Note: the PDK is modified. The flow below ran on IHP SG13G2 with a modified .lib file, in which the cells' delays, pin capacitances and power were randomly rescaled. The results are therefore not those of the original IHP SG13G2. The other PDK files (.lef, .gds, wire RC) are unchanged.

**config.mk**
```make
export PLATFORM = ihp-sg13g2
export DESIGN_NAME = simd_tag_fifo
export DESIGN_NICKNAME = d
export VERILOG_FILES = /design/src/rtl/simd_tag_fifo.sv
export SDC_FILE = /design/constraint.sdc
export NUM_CORES = 1
export LEC_CHECK = 0
export BUFFER_PORTS_ARGS = -buffer_cell sg13g2_buf_2
export CAP_MARGIN = 10
export CELL_PAD_IN_SITES_DETAIL_PLACEMENT = 0
export CELL_PAD_IN_SITES_GLOBAL_PLACEMENT = 1
export CORE_MARGIN = 24
export CORE_UTILIZATION = 42
export DETAILED_ROUTE_END_ITERATION = 8
export GPL_TIMING_DRIVEN = 0
export LIB_FILES = /design/modified/sg13g2_stdcell_typ_1p20V_25C.lib
export PLACE_DENSITY = 0.75
export SLEW_MARGIN = 10
export SYNTH_ARGS = -nofsm -noshare
export SYNTH_HDL_FRONTEND = slang
export SYNTH_SLANG_ARGS = --single-unit
```
**constraint.sdc**
```tcl
create_clock -name CLK -period 0.8 [get_ports CLK]
set_input_delay 0.08 -clock CLK [delete_from_list [all_inputs] [get_ports CLK]]
set_output_delay 0.08 -clock CLK [all_outputs]
set_load 0.02 [all_outputs]
```
**src/rtl/simd_tag_fifo.sv**
```systemverilog
// simd_tag_fifo: show-ahead 3-bit tag FIFO; define SIMD_TAG_FIFO_BYPASS_EN for the empty-bypass path
module simd_tag_fifo #(
    parameter int DEPTH = 4,
    parameter int AW = 2
) (
    input  logic          CLK,
    input  logic          RESET,
    input  logic          WR_EN,
    input  logic [2:0]    WR_DATA,
    output logic          FULL,
    input  logic          RD_EN,
    output logic [2:0]    RD_DATA,
    output logic          EMPTY,
    output logic [AW:0]   COUNT,
    output logic          OVF,
    output logic          UDF
);
    logic [2:0] mem [DEPTH];
    logic [AW-1:0] wp, rp;
    logic [AW:0] cnt;
    logic ovf_q, udf_q, full_r, empty_r, push, pop, udf_set;
    assign full_r = cnt == (AW+1)'(DEPTH);
    assign empty_r = cnt == '0;
    assign pop = RD_EN & ~empty_r;
`ifdef SIMD_TAG_FIFO_BYPASS_EN
    assign push = WR_EN & ~full_r & ~(empty_r & RD_EN);
    assign udf_set = RD_EN & empty_r & ~WR_EN;
    assign EMPTY = empty_r & ~WR_EN;
    assign RD_DATA = empty_r ? (WR_EN ? WR_DATA : 3'b000) : mem[rp];
`else
    assign push = WR_EN & ~full_r;
    assign udf_set = RD_EN & empty_r;
    assign EMPTY = empty_r;
    assign RD_DATA = empty_r ? 3'b000 : mem[rp];
`endif
    assign FULL = full_r;
    assign COUNT = cnt;
    assign OVF = ovf_q;
    assign UDF = udf_q;
    always_ff @(posedge CLK) begin
        if (RESET) begin
            wp <= '0;
            rp <= '0;
            cnt <= '0;
            ovf_q <= 1'b0;
            udf_q <= 1'b0;
            for (int i = 0; i < DEPTH; i++) mem[i] <= 3'b000;
        end else begin
            if (push) begin
                mem[wp] <= WR_DATA;
                wp <= wp + 1'b1;
            end
            if (pop) rp <= rp + 1'b1;
            cnt <= cnt + (AW+1)'(push) - (AW+1)'(pop);
            if (WR_EN & full_r) ovf_q <= 1'b1;
            if (udf_set) udf_q <= 1'b1;
        end
    end
endmodule

```
**ihp-sg13g2_excerpts/config.mk**
```make
# From ihp-sg13g2/config.mk (excerpt)
# The design's config.mk overrides what is set with ?=.
export DONT_USE_CELLS += \
sg13g2_lgcp_1 \
sg13g2_sighold \
sg13g2_slgcp_1 \
sg13g2_dfrbp_2
export IO_PLACER_V ?= Metal2
export IO_PLACER_H ?= Metal3
export CORE_MARGIN ?= 17.5
export PLACE_DENSITY ?= 0.65
export MIN_ROUTING_LAYER    ?= Metal2
export MAX_ROUTING_LAYER    ?= Metal5
```
**ihp-sg13g2_excerpts/tech.lef**
```lef
# From ihp-sg13g2/lef/sg13g2_tech.lef (excerpt)
LAYER Metal1
  TYPE ROUTING ;
  DIRECTION HORIZONTAL ;
  PITCH 0.42 ;
  WIDTH 0.16 ;
END Metal1
LAYER Metal2
  TYPE ROUTING ;
  DIRECTION VERTICAL ;
  PITCH 0.48 ;
  WIDTH 0.20 ;
END Metal2
LAYER Metal3
  TYPE ROUTING ;
  DIRECTION HORIZONTAL ;
  PITCH 0.42 ;
  WIDTH 0.20 ;
END Metal3
LAYER Metal4
  TYPE ROUTING ;
  DIRECTION VERTICAL ;
  PITCH 0.48 ;
  WIDTH 0.20 ;
END Metal4
LAYER Metal5
  TYPE ROUTING ;
  DIRECTION HORIZONTAL ;
  PITCH 0.42 ;
  WIDTH 0.20 ;
END Metal5
# From ihp-sg13g2/lef/sg13g2_stdcell.lef (excerpt)
SITE CoreSite
  CLASS CORE ;
  SIZE 0.48 BY 3.78 ;
END CoreSite
```
**ihp-sg13g2_excerpts/setRC.tcl**
```tcl
# From ihp-sg13g2/setRC.tcl (excerpt)
# Resistance in kohm and capacitance in pF, per um of wire. Final timing uses extracted values instead.
set_layer_rc -layer Metal2 -resistance 2.53519E-03 -capacitance 1.69121E-04
set_layer_rc -layer Metal3 -resistance 1.54329E-03 -capacitance 1.82832E-04
set_layer_rc -layer Metal4 -resistance 6.31424E-04 -capacitance 1.66454E-04
set_layer_rc -layer Metal5 -resistance 6.84051E-04 -capacitance 8.57431E-05
set_wire_rc -signal -resistance 2.07259E-03 -capacitance 1.73072E-04
set_wire_rc -clock -resistance 2.48603E-03 -capacitance 1.44812E-04
```
**ihp-sg13g2_excerpts/modified/cells.lib**
```liberty
/* modified .lib: these are not the original PDK's values */
/* Excerpt of the modified library that the flow read. It holds, for a selection of cell families,
   the type with the most instances after synthesis (run 1). Some cells of the worst setup path
   after layout (run 1) are included. Some of that path's arcs have their delay table, with only the
   index points near the path's slews and loads. Where several tables fit an arc's edges, the
   slowest sets its delay; tables that set no delay on this path are left out. Further tables are
   examples, with their first few index points only. Other cells, attributes and tables are omitted.
   */
/* /design/modified/sg13g2_stdcell_typ_1p20V_25C.lib (modified) */
library (sg13g2_stdcell_typ_1p20V_25C) {
  delay_model : table_lookup;
  capacitive_load_unit (1,pf);
  leakage_power_unit : "1pW";
  time_unit : "1ns";
  voltage_unit : "1V";
  nom_voltage : 1.2;
  power_lut_template (POWER_7x7ds1) {
    variable_1 : input_transition_time;
    variable_2 : total_output_net_capacitance;
  }
  lu_table_template (TIMING_DELAY_7x7ds1) {
    variable_1 : input_net_transition;
    variable_2 : total_output_net_capacitance;
  }
  power_lut_template (passive_POWER_7x1ds1) {
    variable_1 : input_transition_time;
  }
  cell (sg13g2_a21oi_1) {
    area : 9.072;
    cell_leakage_power : 103.029;
    pin (Y) {
      direction : "output";
      function : "!((A1*A2)+B1)";
      timing () {
        related_pin : "A1";
        timing_sense : negative_unate;
        timing_type : combinational;
        cell_rise (TIMING_DELAY_7x7ds1) {
          index_1 ("0.0186, 0.0966");
          index_2 ("0.001, 0.0234");
          values ( \
            "0.0478484, 0.182277", \
            "0.0741008, 0.215385" \
          );
        }
      }
      internal_power () {
        related_pin : "B1";
        rise_power (POWER_7x7ds1) {
          index_1 ("0.0186, 0.0966, 0.174");
          index_2 ("0.001, 0.0234");
          values ( \
            "0.00130082, 0.00156036", \
            "0.00126634, 0.00141601", \
            "0.00135567, 0.0013716" \
          );
        }
      }
    }
    pin (A1) {
      direction : "input";
      capacitance : 0.00283308;
    }
    pin (A2) {
      direction : "input";
      capacitance : 0.00286652;
    }
    pin (B1) {
      direction : "input";
      capacitance : 0.00270559;
    }
  }
  cell (sg13g2_and2_1) {
    area : 9.072;
    cell_leakage_power : 203.663;
    pin (X) {
      direction : "output";
      function : "(A*B)";
      timing () {
        related_pin : "B";
        timing_sense : positive_unate;
        timing_type : combinational;
        cell_rise (TIMING_DELAY_7x7ds1) {
          index_1 ("0.0186, 0.0966, 0.174");
          index_2 ("0.001, 0.0234, 0.039");
          values ( \
            "0.0644866, 0.127133, 0.1668", \
            "0.0926216, 0.155987, 0.195705", \
            "0.111803, 0.176258, 0.216028" \
          );
        }
      }
    }
    pin (A) {
      direction : "input";
      capacitance : 0.00175437;
    }
    pin (B) {
      direction : "input";
      capacitance : 0.00174992;
    }
  }
  cell (sg13g2_buf_16) {
    area : 45.36;
    pin (X) {
      direction : "output";
      function : "A";
      timing () {
        related_pin : "A";
        timing_sense : positive_unate;
        timing_type : combinational;
        cell_fall (TIMING_DELAY_7x7ds1) {
          index_1 ("0.0186, 0.0966");
          index_2 ("0.001, 0.3744");
          values ( \
            "0.0454485, 0.0932832", \
            "0.072113, 0.120879" \
          );
        }
      }
    }
    pin (A) {
      direction : "input";
      capacitance : 0.0124464;
    }
  }
  cell (sg13g2_buf_8) {
    area : 23.5872;
    cell_leakage_power : 616.494;
    pin (X) {
      direction : "output";
      function : "A";
    }
    pin (A) {
      direction : "input";
      capacitance : 0.00625302;
    }
  }
  cell (sg13g2_dfrbpq_1) {
    area : 48.9888;
    cell_leakage_power : 469.675;
    pin (Q) {
      direction : "output";
      function : "IQ";
      timing () {
        related_pin : "CLK";
        timing_sense : non_unate;
        timing_type : rising_edge;
        cell_fall (TIMING_DELAY_7x7ds1) {
          index_1 ("0.0186, 0.0966");
          index_2 ("0.001, 0.0234");
          values ( \
            "0.145028, 0.196571", \
            "0.18038, 0.232042" \
          );
        }
      }
    }
    pin (CLK) {
      direction : "input";
      capacitance : 0.00185569;
      internal_power () {
        rise_power (passive_POWER_7x1ds1) {
          index_1 ("0.0186, 0.0966");
          values ( \
            "0.00651761, 0.00628969" \
          );
        }
      }
    }
    pin (D) {
      direction : "input";
      capacitance : 0.000951145;
    }
    pin (RESET_B) {
      direction : "input";
      capacitance : 0.00340806;
    }
    ff (IQ,IQN) {
      clear : "RESET_B'";
      clocked_on : "CLK";
      next_state : "D";
    }
  }
  cell (sg13g2_inv_1) {
    area : 5.4432;
    cell_leakage_power : 92.6147;
    pin (Y) {
      direction : "output";
      function : "!(A)";
      timing () {
        related_pin : "A";
        timing_sense : negative_unate;
        timing_type : combinational;
        cell_rise (TIMING_DELAY_7x7ds1) {
          index_1 ("0.0186, 0.0966");
          index_2 ("0.001, 0.0234, 0.039");
          values ( \
            "0.0115162, 0.0475423, 0.0717567", \
            "0.0223067, 0.0713322, 0.0965115" \
          );
        }
      }
    }
    pin (A) {
      direction : "input";
      capacitance : 0.00260938;
    }
  }
  cell (sg13g2_mux2_2) {
    area : 19.9584;
    pin (X) {
      direction : "output";
      function : "(!S*A0)+(S*A1)";
      timing () {
        related_pin : "S";
        timing_sense : negative_unate;
        timing_type : combinational;
        when : "(A0 * !A1)";
        cell_fall (TIMING_DELAY_7x7ds1) {
          index_1 ("0.0186, 0.0966");
          index_2 ("0.001, 0.0468");
          values ( \
            "0.0847788, 0.126434", \
            "0.102458, 0.144246" \
          );
        }
      }
    }
    pin (A0) {
      direction : "input";
      capacitance : 0.00235627;
    }
    pin (A1) {
      direction : "input";
      capacitance : 0.00244398;
    }
    pin (S) {
      direction : "input";
      capacitance : 0.00428585;
    }
  }
  cell (sg13g2_mux4_1) {
    area : 38.1024;
    cell_leakage_power : 395.229;
    pin (X) {
      direction : "output";
      function : "(A0*(!S0*!S1))+(A1*(S0*!S1))+(A2*(!S0*S1))+(A3*(S0*S1))";
    }
    pin (A0) {
      direction : "input";
      capacitance : 0.00236504;
    }
    pin (A1) {
      direction : "input";
      capacitance : 0.00234578;
    }
    pin (A2) {
      direction : "input";
      capacitance : 0.00236389;
    }
    pin (A3) {
      direction : "input";
      capacitance : 0.00241639;
    }
    pin (S0) {
      direction : "input";
      capacitance : 0.00701146;
    }
    pin (S1) {
      direction : "input";
      capacitance : 0.00426534;
    }
  }
  cell (sg13g2_nand2_1) {
    area : 7.2576;
    cell_leakage_power : 78.8082;
    pin (Y) {
      direction : "output";
      function : "!(A*B)";
      timing () {
        related_pin : "A";
        timing_sense : negative_unate;
        timing_type : combinational;
        cell_rise (TIMING_DELAY_7x7ds1) {
          index_1 ("0.0186, 0.0966, 0.174");
          index_2 ("0.001, 0.0234, 0.039");
          values ( \
            "0.0170385, 0.0651452, 0.097572", \
            "0.0327792, 0.0971347, 0.130718", \
            "0.0406345, 0.122481, 0.160076" \
          );
        }
      }
    }
    pin (A) {
      direction : "input";
      capacitance : 0.00210673;
    }
    pin (B) {
      direction : "input";
      capacitance : 0.00217403;
    }
  }
  cell (sg13g2_nor2_2) {
    area : 10.8864;
    pin (Y) {
      direction : "output";
      function : "!(A+B)";
      timing () {
        related_pin : "A";
        timing_sense : negative_unate;
        timing_type : combinational;
        cell_rise (TIMING_DELAY_7x7ds1) {
          index_1 ("0.0186, 0.0966");
          index_2 ("0.001, 0.0234, 0.039");
          values ( \
            "0.0271823, 0.0732801, 0.104576", \
            "0.0432824, 0.0944596, 0.126305" \
          );
        }
      }
    }
    pin (A) {
      direction : "input";
      capacitance : 0.00423642;
    }
    pin (B) {
      direction : "input";
      capacitance : 0.00409115;
    }
  }
  cell (sg13g2_nor2b_1) {
    area : 9.072;
    cell_leakage_power : 170.638;
    pin (Y) {
      direction : "output";
      function : "!(A+!B_N)";
      internal_power () {
        related_pin : "B_N";
        rise_power (POWER_7x7ds1) {
          index_1 ("0.0186, 0.0966");
          index_2 ("0.001, 0.0234, 0.039");
          values ( \
            "0.00309975, 0.00321857, 0.00321009", \
            "0.00302897, 0.00318106, 0.00324762" \
          );
        }
      }
    }
    pin (A) {
      direction : "input";
      capacitance : 0.00213414;
    }
    pin (B_N) {
      direction : "input";
      capacitance : 0.00165413;
    }
  }
  cell (sg13g2_o21ai_1) {
    area : 9.072;
    cell_leakage_power : 112.71;
    pin (Y) {
      direction : "output";
      function : "!((A1+A2)*B1)";
      timing () {
        related_pin : "A1";
        timing_sense : negative_unate;
        timing_type : combinational;
        cell_rise (TIMING_DELAY_7x7ds1) {
          index_1 ("0.0186, 0.0966");
          index_2 ("0.001, 0.0234, 0.039");
          values ( \
            "0.0427786, 0.143121, 0.21183", \
            "0.0610229, 0.16386, 0.23275" \
          );
        }
      }
    }
    pin (A1) {
      direction : "input";
      capacitance : 0.0030344;
    }
    pin (A2) {
      direction : "input";
      capacitance : 0.00300654;
    }
    pin (B1) {
      direction : "input";
      capacitance : 0.00288867;
    }
  }
  cell (sg13g2_or3_1) {
    area : 12.7008;
    cell_leakage_power : 143.869;
    pin (X) {
      direction : "output";
      function : "(A+B+C)";
    }
    pin (A) {
      direction : "input";
      capacitance : 0.00217915;
    }
    pin (B) {
      direction : "input";
      capacitance : 0.00212321;
    }
    pin (C) {
      direction : "input";
      capacitance : 0.00201859;
    }
  }
  cell (sg13g2_or4_2) {
    area : 16.3296;
    pin (X) {
      direction : "output";
      function : "(A+B+C+D)";
      timing () {
        related_pin : "D";
        timing_sense : positive_unate;
        timing_type : combinational;
        cell_rise (TIMING_DELAY_7x7ds1) {
          index_1 ("0.0186, 0.0966, 0.174");
          index_2 ("0.001, 0.0468");
          values ( \
            "0.0422988, 0.0878875", \
            "0.0683267, 0.114663", \
            "0.0858413, 0.133689" \
          );
        }
      }
    }
    pin (A) {
      direction : "input";
      capacitance : 0.00215705;
    }
    pin (B) {
      direction : "input";
      capacitance : 0.00209591;
    }
    pin (C) {
      direction : "input";
      capacitance : 0.00206934;
    }
    pin (D) {
      direction : "input";
      capacitance : 0.00199757;
    }
  }
  cell (sg13g2_tiehi) {
    area : 7.2576;
    cell_leakage_power : 76.6473;
    pin (L_HI) {
      direction : "output";
      function : "1";
    }
  }
  cell (sg13g2_xnor2_1) {
    area : 14.5152;
    cell_leakage_power : 305.784;
    pin (Y) {
      direction : "output";
      function : "!(A^B)";
      timing () {
        related_pin : "A";
        timing_sense : non_unate;
        timing_type : combinational;
        cell_rise (TIMING_DELAY_7x7ds1) {
          index_1 ("0.0186, 0.0966");
          index_2 ("0.001, 0.0234");
          values ( \
            "0.0435169, 0.149132", \
            "0.0655502, 0.174866" \
          );
        }
      }
    }
    pin (A) {
      direction : "input";
      capacitance : 0.00539692;
    }
    pin (B) {
      direction : "input";
      capacitance : 0.00488478;
    }
  }
}
```
# results with the modified .lib
* Cells and area after synthesis (run 1), for the excerpt's cell types
** Cells by type
- dfrbpq_1 :: number 23, area 1126.7 um^2
- a21oi_1 :: number 18, area 163.3 um^2
- nor2b_1 :: number 14, area 127.0 um^2
- nand2_1 :: number 11, area 79.8 um^2
- mux4_1 :: number 3, area 114.3 um^2
- buf_8 :: number 3, area 70.8 um^2
- mux2_2 :: number 3, area 59.9 um^2
- inv_1 :: number 3, area 16.3 um^2
- xnor2_1 :: number 2, area 29.0 um^2
- or3_1 :: number 2, area 25.4 um^2
- and2_1 :: number 2, area 18.1 um^2
- o21ai_1 :: number 2, area 18.1 um^2
- or4_2 :: number 1, area 16.3 um^2
- nor2_2 :: number 1, area 10.9 um^2
- tiehi :: number 1, area 7.3 um^2
- other types (15) :: number 37, area 366.5 um^2
- total :: number 126, area 2249.9 um^2

* Worst setup path after layout (run 1), arc by arc
Extracted parasitics: loads include the wires, and delays are computed at the effective capacitance, not at the whole load.
** Start of the path
- Kind :: register to register
- Launch clock arrival :: 0.1274 ns
** Arc by arc
- dfrbpq_1 :: timing arc CLK to Q, edges rise to fall, input wire delay 0.0000 ns, input transition 0.0290 ns, fanout 2, output load 0.0099 pF, arc delay 0.1703 ns
- buf_8 :: timing arc A to X, edges fall to fall, input wire delay 0.0001 ns, input transition 0.0368 ns, fanout 2, output load 0.0177 pF, arc delay 0.0558 ns
- buf_16 :: timing arc A to X, edges fall to fall, input wire delay 0.0002 ns, input transition 0.0163 ns, fanout 8, output load 0.0302 pF, arc delay 0.0483 ns
- nor2_2 :: timing arc A to Y, edges fall to rise, input wire delay 0.0003 ns, input transition 0.0154 ns, fanout 5, output load 0.0227 pF, arc delay 0.0709 ns
- and2_1 :: timing arc B to X, edges rise to rise, input wire delay 0.0001 ns, input transition 0.0742 ns, fanout 1, output load 0.0036 pF, arc delay 0.0917 ns
- buf_4 :: timing arc A to X, edges rise to rise, input wire delay 0.0000 ns, input transition 0.0265 ns, fanout 4, output load 0.0187 pF, arc delay 0.0644 ns
- or4_2 :: timing arc D to X, edges rise to rise, input wire delay 0.0002 ns, input transition 0.0253 ns, fanout 3, output load 0.0207 pF, arc delay 0.0640 ns
- mux2_2 :: timing arc S to X, edges rise to fall, input wire delay 0.0003 ns, input transition 0.0356 ns, fanout 1, output load 0.0022 pF, arc delay 0.0898 ns
** End of the path
- Arrival time :: 0.7840 ns
- Data required time :: 0.8206 ns
- Setup slack :: 0.0367 ns

# results with the modified .lib
==> results of run 1 <==
==> path summary, 6_finish.rpt <==
check,to,slack [ns]
setup / recovery,mem[0][0],0.04
hold / removal,mem[2][2],0.1
setup reg to reg,mem[0][0],0.04
hold reg to reg,OVF,0.25
==> cell usage after synthesis <==
cell type,instances
a21o_1,1
a21oi_1,18
a221oi_1,1
and2_1,2
and3_1,1
buf_1,3
buf_2,2
buf_4,1
buf_8,3
dfrbpq_1,23
inv_1,3
mux2_1,1
mux2_2,3
mux4_1,3
nand2_1,11
nand2b_1,9
nand3_1,2
nand3b_1,3
nor2_1,9
nor2_2,1
nor2b_1,14
nor3_1,1
nor3_2,1
nor4_1,1
o21ai_1,2
or3_1,2
or4_2,1
tiehi,1
xnor2_1,2
xor2_1,1
==> stage by stage <==
stage	std cells	cell area, um2	worst slack (ns)	utilization (%)	setup TNS [ns]
detailed placement	168	2580	-0.0769	52.0	-0.555
CTS	178	2710	0.00404	54.5	0
global route	180	2790	-0.0140	56.3	-0.0204
floorplan	148	2410	0.0462	-	0
global placement	162	2540	0.0429	51.1	0
finish	180	2790	0.0367	56.3	0
==> registers in the layout, summed over array words and instances (netlist names), named ones only <==
name / count
wp: 2
OVF: 1
UDF: 1
COUNT: 3
mem: 12
rp: 2
==> routing by layer <==
layer,track usage (%),up-vias,routed length [um]
Metal5,0,-,0
Metal4,0,0,21
Metal3,6.47,4,1800
Metal2,9.13,398,2020
Metal1,-,530,-
==> cells by family after synthesis <==
group / Yosys count / synth area share, %
DFF: 23 / 50.1
xor gates and xnor gates: 3 / 1.94
other: 1 / 0.323
buffers and inverters: 12 / 6.29
muxes: 7 / 8.55
AOI/OAI and AO/OA: 22 / 9.27
and+or+nand+nor: 58 / 23.5
==> repair_timing <==
action,in CTS,in global routing
gates resized for setup,4,10
pin swaps,2,4
hold buffers,0,0
setup endpoints to repair,20,16
setup buffers,4,2
==> critical path: stages (launching register included) <==
cell and delay, ns:
dfrbpq_1 0.17, buf_8 0.06, buf_16 0.05, nor2_2 0.07, and2_1 0.09, buf_4 0.06
or4_2 0.06, mux2_2 0.09
==> where the power goes <==
part	switching, mW	internal, mW	total, mW
sequential	0.0243	0.960	0.984
clock	0.202	0.183	0.384
combinational	0.111	0.129	0.240
total	0.337	1.27	1.61
==> area by class of cell <==
| cell class | instances | share of cell area, % |
|---|---|---|
| tie cells | 23 | 5.98 |
| inverters | 3 | 0.585 |
| clock buffers | 6 | 2.92 |
| repair buffers | 26 | 9.94 |
| multi-input cells | 90 | 35.7 |
| plain buffers | 9 | 4.48 |
| flip-flops and latches | 23 | 40.4 |
==> results_dict.tcl, run 1 <==
set metrics [dict create \
    whs_ns 0.0998 \
    ys_seq_area_share_pct 50.1 \
    status "completed" \
    ios 17 \
    leakage_nw 183 \
    timing.fmax_mhz 1310 \
    grt_pass1_vias 952 \
    firstDrtPassIters 4 \
    hp-start "WR_DATA[2]" \
    track_usage_pct 3.83 \
    grt_overflow 0 \
    vias 932 \
    grt_pass1_wl_um 5900 \
    synth_warnings 1 \
    num-fill-cells 288 \
    setup_viol 0 \
    drt_wl_total_um 3840 \
    routedWlPerCell_um 21.3 \
    yosysUniqueCellTypes 30 \
    rows 18 \
    grt_max_degree 9 \
    clock-sinks 23 \
    ant_nets 0 \
    syn_inst 126 \
    n_tap_cell 0 \
    gp_congestion 0.462 \
    yosys.area.top_type_share_pct 50.1 \
    cp-start-kind "flop" \
    cts_buffer_depth 2 \
    synth_area_per_cell_um2 17.9 \
    synth_area_leader_cell "dfrbpq_1" \
    core-area_um2 4960 \
    drt_iter0_drc 56 \
    path_max_fanout 8 \
    max-cap-violations 0 \
    cp.required_ns 0.82 \
    final-seq-area_um2 1130 \
    synth_area_um2 2250 \
    die_area_um2 14700 \
    drc 0 \
    cts_made_buffers 5 \
    grt_antenna_before_repair 0 \
    clk_latency_ns 0.13 \
    synth_seq_cells 23 \
    clk_pin_slew_ns 0.03 \
    max-vdd-ir-drop_uv 4020 \
    path_class "reg -> reg" \
    worst_slew_pin_slew_ns 0.142 \
    multiInputGateArea_um2 996 \
    period_minus_slack_ns 0.763 \
    mostFrequentLayoutCell "tiehi" \
    place_hpwl_um 2980 \
    start_util_pct 45.3 \
    die-height_um 121 \
    diodes 0 \
    drive_above_1_share_pct 22.8 \
    slew_violations 0 \
    layout_common_cells "23 x tiehi, 22 x dfrbpq_1, 18 x buf_2" \
    syn2layout_area_growth_pct 24.1 \
    critPathCaptureType "flop" \
    hold_depth 3 \
    nets 188 \
    fin_crit_sh_pct 95.4 \
    max_slew_margin_pct 94.3 \
    p_total_mw 1.61 \
    vias_per_cell 5.18 \
    critPathLaunch "COUNT[1]" \
    drv_fanout 0 \
    htree_levels 2 \
    critical_path_arrival_ns 0.78 \
    r2r_start "COUNT[1]" \
    root_buffer "buf_4" \
    p_per_area_nw_per_um2 576 \
    chipWidth_um 121 \
    rsz0062_at_grt "true" \
    finClkSkew_ns 0.00286 \
    reg2reg_depth 7 \
    hold_viol 0 \
    worstHoldPathType "in -> reg" \
    ys_top_cells_by_area "dfrbpq_1 50%, a21oi_1 7.3%, nor2b_1 5.6%, mux4_1 5.1%, nand2b_1 3.6%" \
    port_buffers 14 \
    tritoncts "done" \
]
No activity file was read; power rests on OpenSTA's default activity.
==> inputs of run 2 (changes only) <==
--- a/config.mk
+++ b/config.mk
@@ -5,16 +5,17 @@
 export SDC_FILE = /design/constraint.sdc
 export NUM_CORES = 1
 export LEC_CHECK = 0
+export ABC_AREA = 1
 export BUFFER_PORTS_ARGS = -buffer_cell sg13g2_buf_2
 export CAP_MARGIN = 10
 export CELL_PAD_IN_SITES_DETAIL_PLACEMENT = 0
 export CELL_PAD_IN_SITES_GLOBAL_PLACEMENT = 1
 export CORE_MARGIN = 24
-export CORE_UTILIZATION = 42
+export CORE_UTILIZATION = 40
 export DETAILED_ROUTE_END_ITERATION = 8
 export GPL_TIMING_DRIVEN = 0
 export LIB_FILES = /design/modified/sg13g2_stdcell_typ_1p20V_25C.lib
-export PLACE_DENSITY = 0.75
+export PLACE_DENSITY = 0.74
 export SLEW_MARGIN = 10
 export SYNTH_ARGS = -nofsm -noshare
 export SYNTH_HDL_FRONTEND = slang
# results with the modified .lib
==> run 2 against run 1 <==
  * Maximum frequency up 5.7%
  * Critical path depth rose by 2
  * Routed wire length shrank 0.16%
  * Clock skew shrank 0.0015 ns
  * Non-clock buffer count decreased by 5
  * Design area decreased by 5.7%
  * Clock-buffer cell count is the same
  * Setup slack gained 0.041 ns
  * Highest routed layer unchanged
==> results_dict.tcl, run 2 <==
set metrics [dict create \
    root_buffer "buf_4" \
    ys.flop_type "dfrbpq_1" \
    drive_above_1_share_pct 22.6 \
    cp_num_buf_inv 0 \
    rows 18 \
    nets 207 \
    gp_congestion 0.475 \
    final_area_um2 2630 \
    grt_max_degree 9 \
    die-height_um 121 \
    cp.required_ns 0.82 \
    stdcell_count 199 \
    critPathLaunch "COUNT[1]" \
    hold_viol 0 \
    finClkSkew_ns 0.00139 \
    place_hpwl_um 3060 \
    post-place-ws_ns 0.00804 \
    worst_slew_pin_slew_ns 0.108 \
    drt_iter0_drc 79 \
    synth_area_per_cell_um2 14.9 \
    setup_ws_ns 0.0781 \
    ant_nets 0 \
    synthTopCellsByCount "23 x dfrbpq_1, 23 x inv_1, 18 x o21ai_1" \
    yosysUniqueCellTypes 19 \
    rsz0062_at_grt "false" \
    drc 0 \
    diodes 0 \
    max-cap-violations 0 \
    crit_chain "nor3_2 -> nor2b_1 -> nor2_2 -> nor2b_1 -> nor2_1 -> nand2_2 -> nand2_2 -> nand2_2 -> nor2b_2" \
    synth_area_leader_cell "dfrbpq_1" \
    p_switching_mw 0.837 \
    rrSetupSlack_ns 0.08 \
    core-area_um2 4960 \
    cp_top_family "simple AND/OR/NAND/NOR gates" \
    regMostFlops "mem" \
    slew_violations 0 \
    postCtsHoldBufs 0 \
    cts_made_buffers 5 \
    worstHoldPathType "in -> reg" \
    critical-path-slowest-cell "dfrbpq_1" \
    slowest_delay_ns 0.19 \
    drv_fanout 0 \
    p_clk_share_pct 15.2 \
    ios 17 \
    p_total_mw 2.45 \
    grt_pass1_wl_um 5960 \
    max_slew_margin_pct 95.7 \
    r2r_start "COUNT[1]" \
    htree_levels 2 \
    p_comb_share_pct 36.3 \
    critPathCaptureType "flop" \
    critical_path_arrival_ns 0.74 \
    layout_common_cells "23 x tiehi, 23 x inv_1, 20 x dfrbpq_1" \
    track_usage_pct 3.78 \
    max-vdd-ir-drop_uv 8340 \
    vias 1049 \
    tritoncts "done" \
    vias_per_cell 5.27 \
    rr_endpoint "COUNT[2]" \
    cp_common_cell "nand2_2" \
    leakage_nw 190 \
    p_sw_share_pct 34.1 \
    cts_buffer_depth 2 \
    synth_seq_cells 23 \
    grt_pass1_vias 1038 \
    clk_latency_ns 0.12 \
    die_area_um2 14700 \
    cp-start-kind "flop" \
    timing.fmax_mhz 1390 \
    drt_wl_total_um 3830 \
    intPower_mw 1.61 \
    clock-sinks 23 \
    start_util_pct 43.2 \
    syn2layout_area_growth_pct 22.8 \
    ys_top_cells_by_area "dfrbpq_1 53%, o21ai_1 7.6%, inv_1 5.8%, nand3_1 5.1%, nand2_1 4.1%" \
    yosys.area.top_type_share_pct 52.5 \
    synth_warnings 1 \
    grt_antenna_before_repair 0 \
    crit_end "COUNT[2]" \
    period_minus_slack_ns 0.722 \
    port_buffers 15 \
    cp.depth 9 \
    path_max_fanout 5 \
    reg2reg_depth 9 \
    grt_overflow 0 \
    p_per_area_nw_per_um2 931 \
    routedWlPerCell_um 19.2 \
    chipWidth_um 121 \
    status "completed" \
    place_area_um2 2460 \
    n_tap_cell 0 \
    synth_area_um2 2140 \
    fin_setup_tns_ns 0 \
    clk_pin_slew_ns 0.03 \
    syn_inst 144 \
    path_class "reg -> reg" \
    placed_cells 184 \
    firstDrtPassIters 4 \
    ys_seq_area_share_pct 52.5 \
    largest_register_ffs 12 \
    fin_crit_sh_pct 90.2 \
    sequentialPowerShare_pct 48.5 \
    setup_viol 0 \
]
run 2: cell count changes after synthesis, sizes merged, moves of 7 or more:
| cell | change |
|---|---|
| inv | +23 |
| o21ai | +16 |
| a21oi | -12 |
| nand3 | +10 |
| nand2b | -9 |
| nor2b | -8 |
| nor2 | +7 |
run 2: cells by family after synthesis:
| logic type | synth area share, % |
|---|---|
| compound gates | 11.7 |
| buf+inv | 7.87 |
| flops | 52.5 |
| other cells | 0.338 |
| simple gates | 27.6 |
run 2: worst min-delay path by stage:
stage / slack (ns) / cells after the start / start / endpoint
2_1_floorplan: 0.15 / 2 / WR_DATA[0] / mem[3][0]
3_3_place_gp: 0.21 / 3 / WR_DATA[1] / mem[3][1]
3_5_place_dp: 0.20 / 2 / RESET / rp[1]
4_1_cts: 0.06 / 2 / RESET / rp[1]
5_1_grt: 0.06 / 2 / RESET / rp[1]
6_report: 0.06 / 2 / RESET / rp[1]
run 2: through the flow:
step,hold slack [ns],util [%]
global placement,0.215,49.2
global route,0.0611,53.0
CTS,0.0602,51.9
detailed placement,0.195,49.6
finish,0.0626,53.0
floorplan,0.155,-
run 2: area by class of cell:
| cell class | count | area, um2 |
|---|---|---|
| buffer | 3 | 21.8 |
| inverter | 26 | 147 |
| tie | 23 | 167 |
| timing repair buffer | 27 | 241 |
| sequential | 23 | 1130 |
| fill | 315 | 2330 |
| multi-input combinational | 91 | 842 |
| clock buffer | 6 | 81.6 |
run 2: repair_timing:
| action | CTS | global route |
|---|---|---|
| gates resized for setup | 0 | 6 |
| endpoints found under the hold margin | 0 | 0 |
| setup buffers | 4 | 5 |
| pin swaps | 1 | 2 |
| endpoints found under the setup margin | 3 | 8 |
run 2: power groups by stage:
stage	registers [mW]	clock network (mW)	logic, mW
5_1_grt	1.21	0.447	1.01
6_report	1.19	0.373	0.890
3_5_place_dp	1.19	0	0.828
3_3_place_gp	1.19	0	0.807
4_1_cts	1.19	0.396	0.836
2_1_floorplan	1.21	0	0.525
run 2: metal layers:
layer	up-vias	share of wire (%)	wire length, um	track usage [%]
Metal1	573	-	-	-
Metal2	453	52	2010	9.78
Metal3	23	44	1670	5.83
Metal4	0	3.9	150	0
Metal5	-	0	0	0
==> inputs of run 3 (changes only) <==
--- a/config.mk
+++ b/config.mk
@@ -15,6 +15,7 @@
 export DETAILED_ROUTE_END_ITERATION = 8
 export GPL_TIMING_DRIVEN = 0
 export LIB_FILES = /design/modified/sg13g2_stdcell_typ_1p20V_25C.lib
+export MAX_ROUTING_LAYER = Metal4
 export PLACE_DENSITY = 0.74
 export SLEW_MARGIN = 10
 export SYNTH_ARGS = -nofsm -noshare
# results with the modified .lib
==> run 3 against run 2 <==
  * Combinational power about the same
  * Register-to-register slack is essentially flat
  * Routed wire length increased by 0.10%
  * Global-route usage rose by 1.5 points
  * Largest cell class unchanged
  * Largest power group unchanged
  * Design area stayed put
  * Critical path type unchanged
  * Sequential power is essentially flat
  * Clock-buffer cell count unchanged
  * First-iteration DRC count decreased by 11%
==> results_dict.tcl, run 3 (synthesized netlist as in run 2, its figures left out) <==
set metrics [dict create \
    timing.fmax_mhz 1380 \
    drt_iter0_drc 70 \
    cts_buffer_depth 2 \
    p_per_area_nw_per_um2 932 \
    htree_levels 2 \
    path_class "reg -> reg" \
    postCtsHoldBufs 0 \
    drv_fanout 0 \
    layout_common_cells "23 x tiehi, 23 x inv_1, 20 x dfrbpq_1" \
    status "completed" \
    core-area_um2 4960 \
    critical_path_arrival_ns 0.75 \
    finClkSkew_ns 0.00141 \
    hold_depth 2 \
    critPathCaptureType "flop" \
    num-fill-cells 315 \
    max_slew_margin_pct 95.7 \
    track_usage_pct 5.26 \
    path_max_fanout 5 \
    whs_ns 0.0605 \
    max-cap-violations 0 \
    leakage_nw 190 \
    regMostFlops "mem" \
    grt_max_degree 9 \
    grt_pass1_wl_um 5960 \
    routedWlPerCell_um 19.3 \
    worstHoldPathType "in -> reg" \
    drive_above_1_share_pct 22.6 \
    vias_per_cell 5.32 \
    die-height_um 121 \
    clk_pin_slew_ns 0.03 \
    n_tap_cell 0 \
    port_buffers 15 \
    clock-sinks 23 \
    ant_nets 0 \
    postLayoutCoreUtil_pct 53.0 \
    grt_antenna_before_repair 0 \
    firstDrtPassIters 4 \
    slew_violations 0 \
    worst_slew_pin_slew_ns 0.107 \
    drc 0 \
    hold_viol 0 \
    syn2layout_area_growth_pct 22.8 \
    largest_register_ffs 12 \
    cp.required_ns 0.82 \
    clk_latency_ns 0.13 \
    nets 207 \
    grt_overflow 0 \
    vias 1058 \
    tritoncts "done" \
    setup_viol 0 \
    drt_wl_total_um 3830 \
    rsz0062_at_grt "false" \
    chipWidth_um 121 \
    cts_made_buffers 5 \
    p_total_mw 2.45 \
    rows 18 \
    place_hpwl_um 3060 \
    diodes 0 \
    place_area_um2 2460 \
    final_area_um2 2630 \
    max-vdd-ir-drop_uv 8360 \
    die_area_um2 14700 \
    reg2reg_depth 9 \
    fin_crit_sh_pct 90.6 \
    start_util_pct 43.2 \
    period_minus_slack_ns 0.725 \
    ios 17 \
    fin_setup_tns_ns 0 \
    grt_pass1_vias 1046 \
    root_buffer "buf_4" \
    gp_congestion 0.583 \
    cp-start-kind "flop" \
]
[run 3: worst paths after layout]
check,start,endpoint,slack [ns]
min,RESET,rp[1],0.06
max reg2reg,COUNT[1],COUNT[2],0.07
min reg2reg,mem[1][2],mem[1][2],0.24
max,COUNT[1],COUNT[2],0.07
[run 3: layer usage]
layer   up-vias  routed length [um]  track usage, %
Metal2      462                1970            9.78
Metal3       23                1690            5.83
Metal1      573                   -               -
Metal4        0                 170               0
Metal5        -                   0               -
[run 3: area by class of cell]
class,count,area [um2],area share [%]
Sequential cell,23,1130,43.0
Multi-Input combinational cell,91,842,32.0
Timing Repair Buffer,27,241,9.17
Tie cell,23,167,6.34
Inverter,26,147,5.58
Clock buffer,6,81.6,3.10
Buffer,3,21.8,0.827
[run 3: repair_timing]
action	CTS	global route
setup buffers	4	5
setup endpoints to repair	3	8
endpoints found under the hold margin	0	0
resized for setup	0	6
pin swaps	1	2
[run 3: metrics by stage]
step           worst slack, ns  cells
6_report                0.0749    199
5_1_grt                0.00175    199
4_1_cts                0.00447    194
3_5_place_dp           0.00804    184
3_3_place_gp            0.0158    181
2_1_floorplan           0.0332    166
[run 3: worst max-delay path: stages, from the launching register on]
cell and delay, ns:
dfrbpq_1 0.19, nor3_2 0.09, nor2b_1 0.04, nor2_2 0.05, nor2b_1 0.03, nor2_1 0.06, nand2_2 0.05, nand2_2 0.02
nand2_2 0.02, nor2b_2 0.05
[run 3: where the power goes]
part | total, mW | switching, mW | internal, mW
combinational | 0.892 | 0.551 | 0.340
clock | 0.372 | 0.190 | 0.182
sequential | 1.19 | 0.0977 | 1.09
total | 2.45 | 0.839 | 1.61
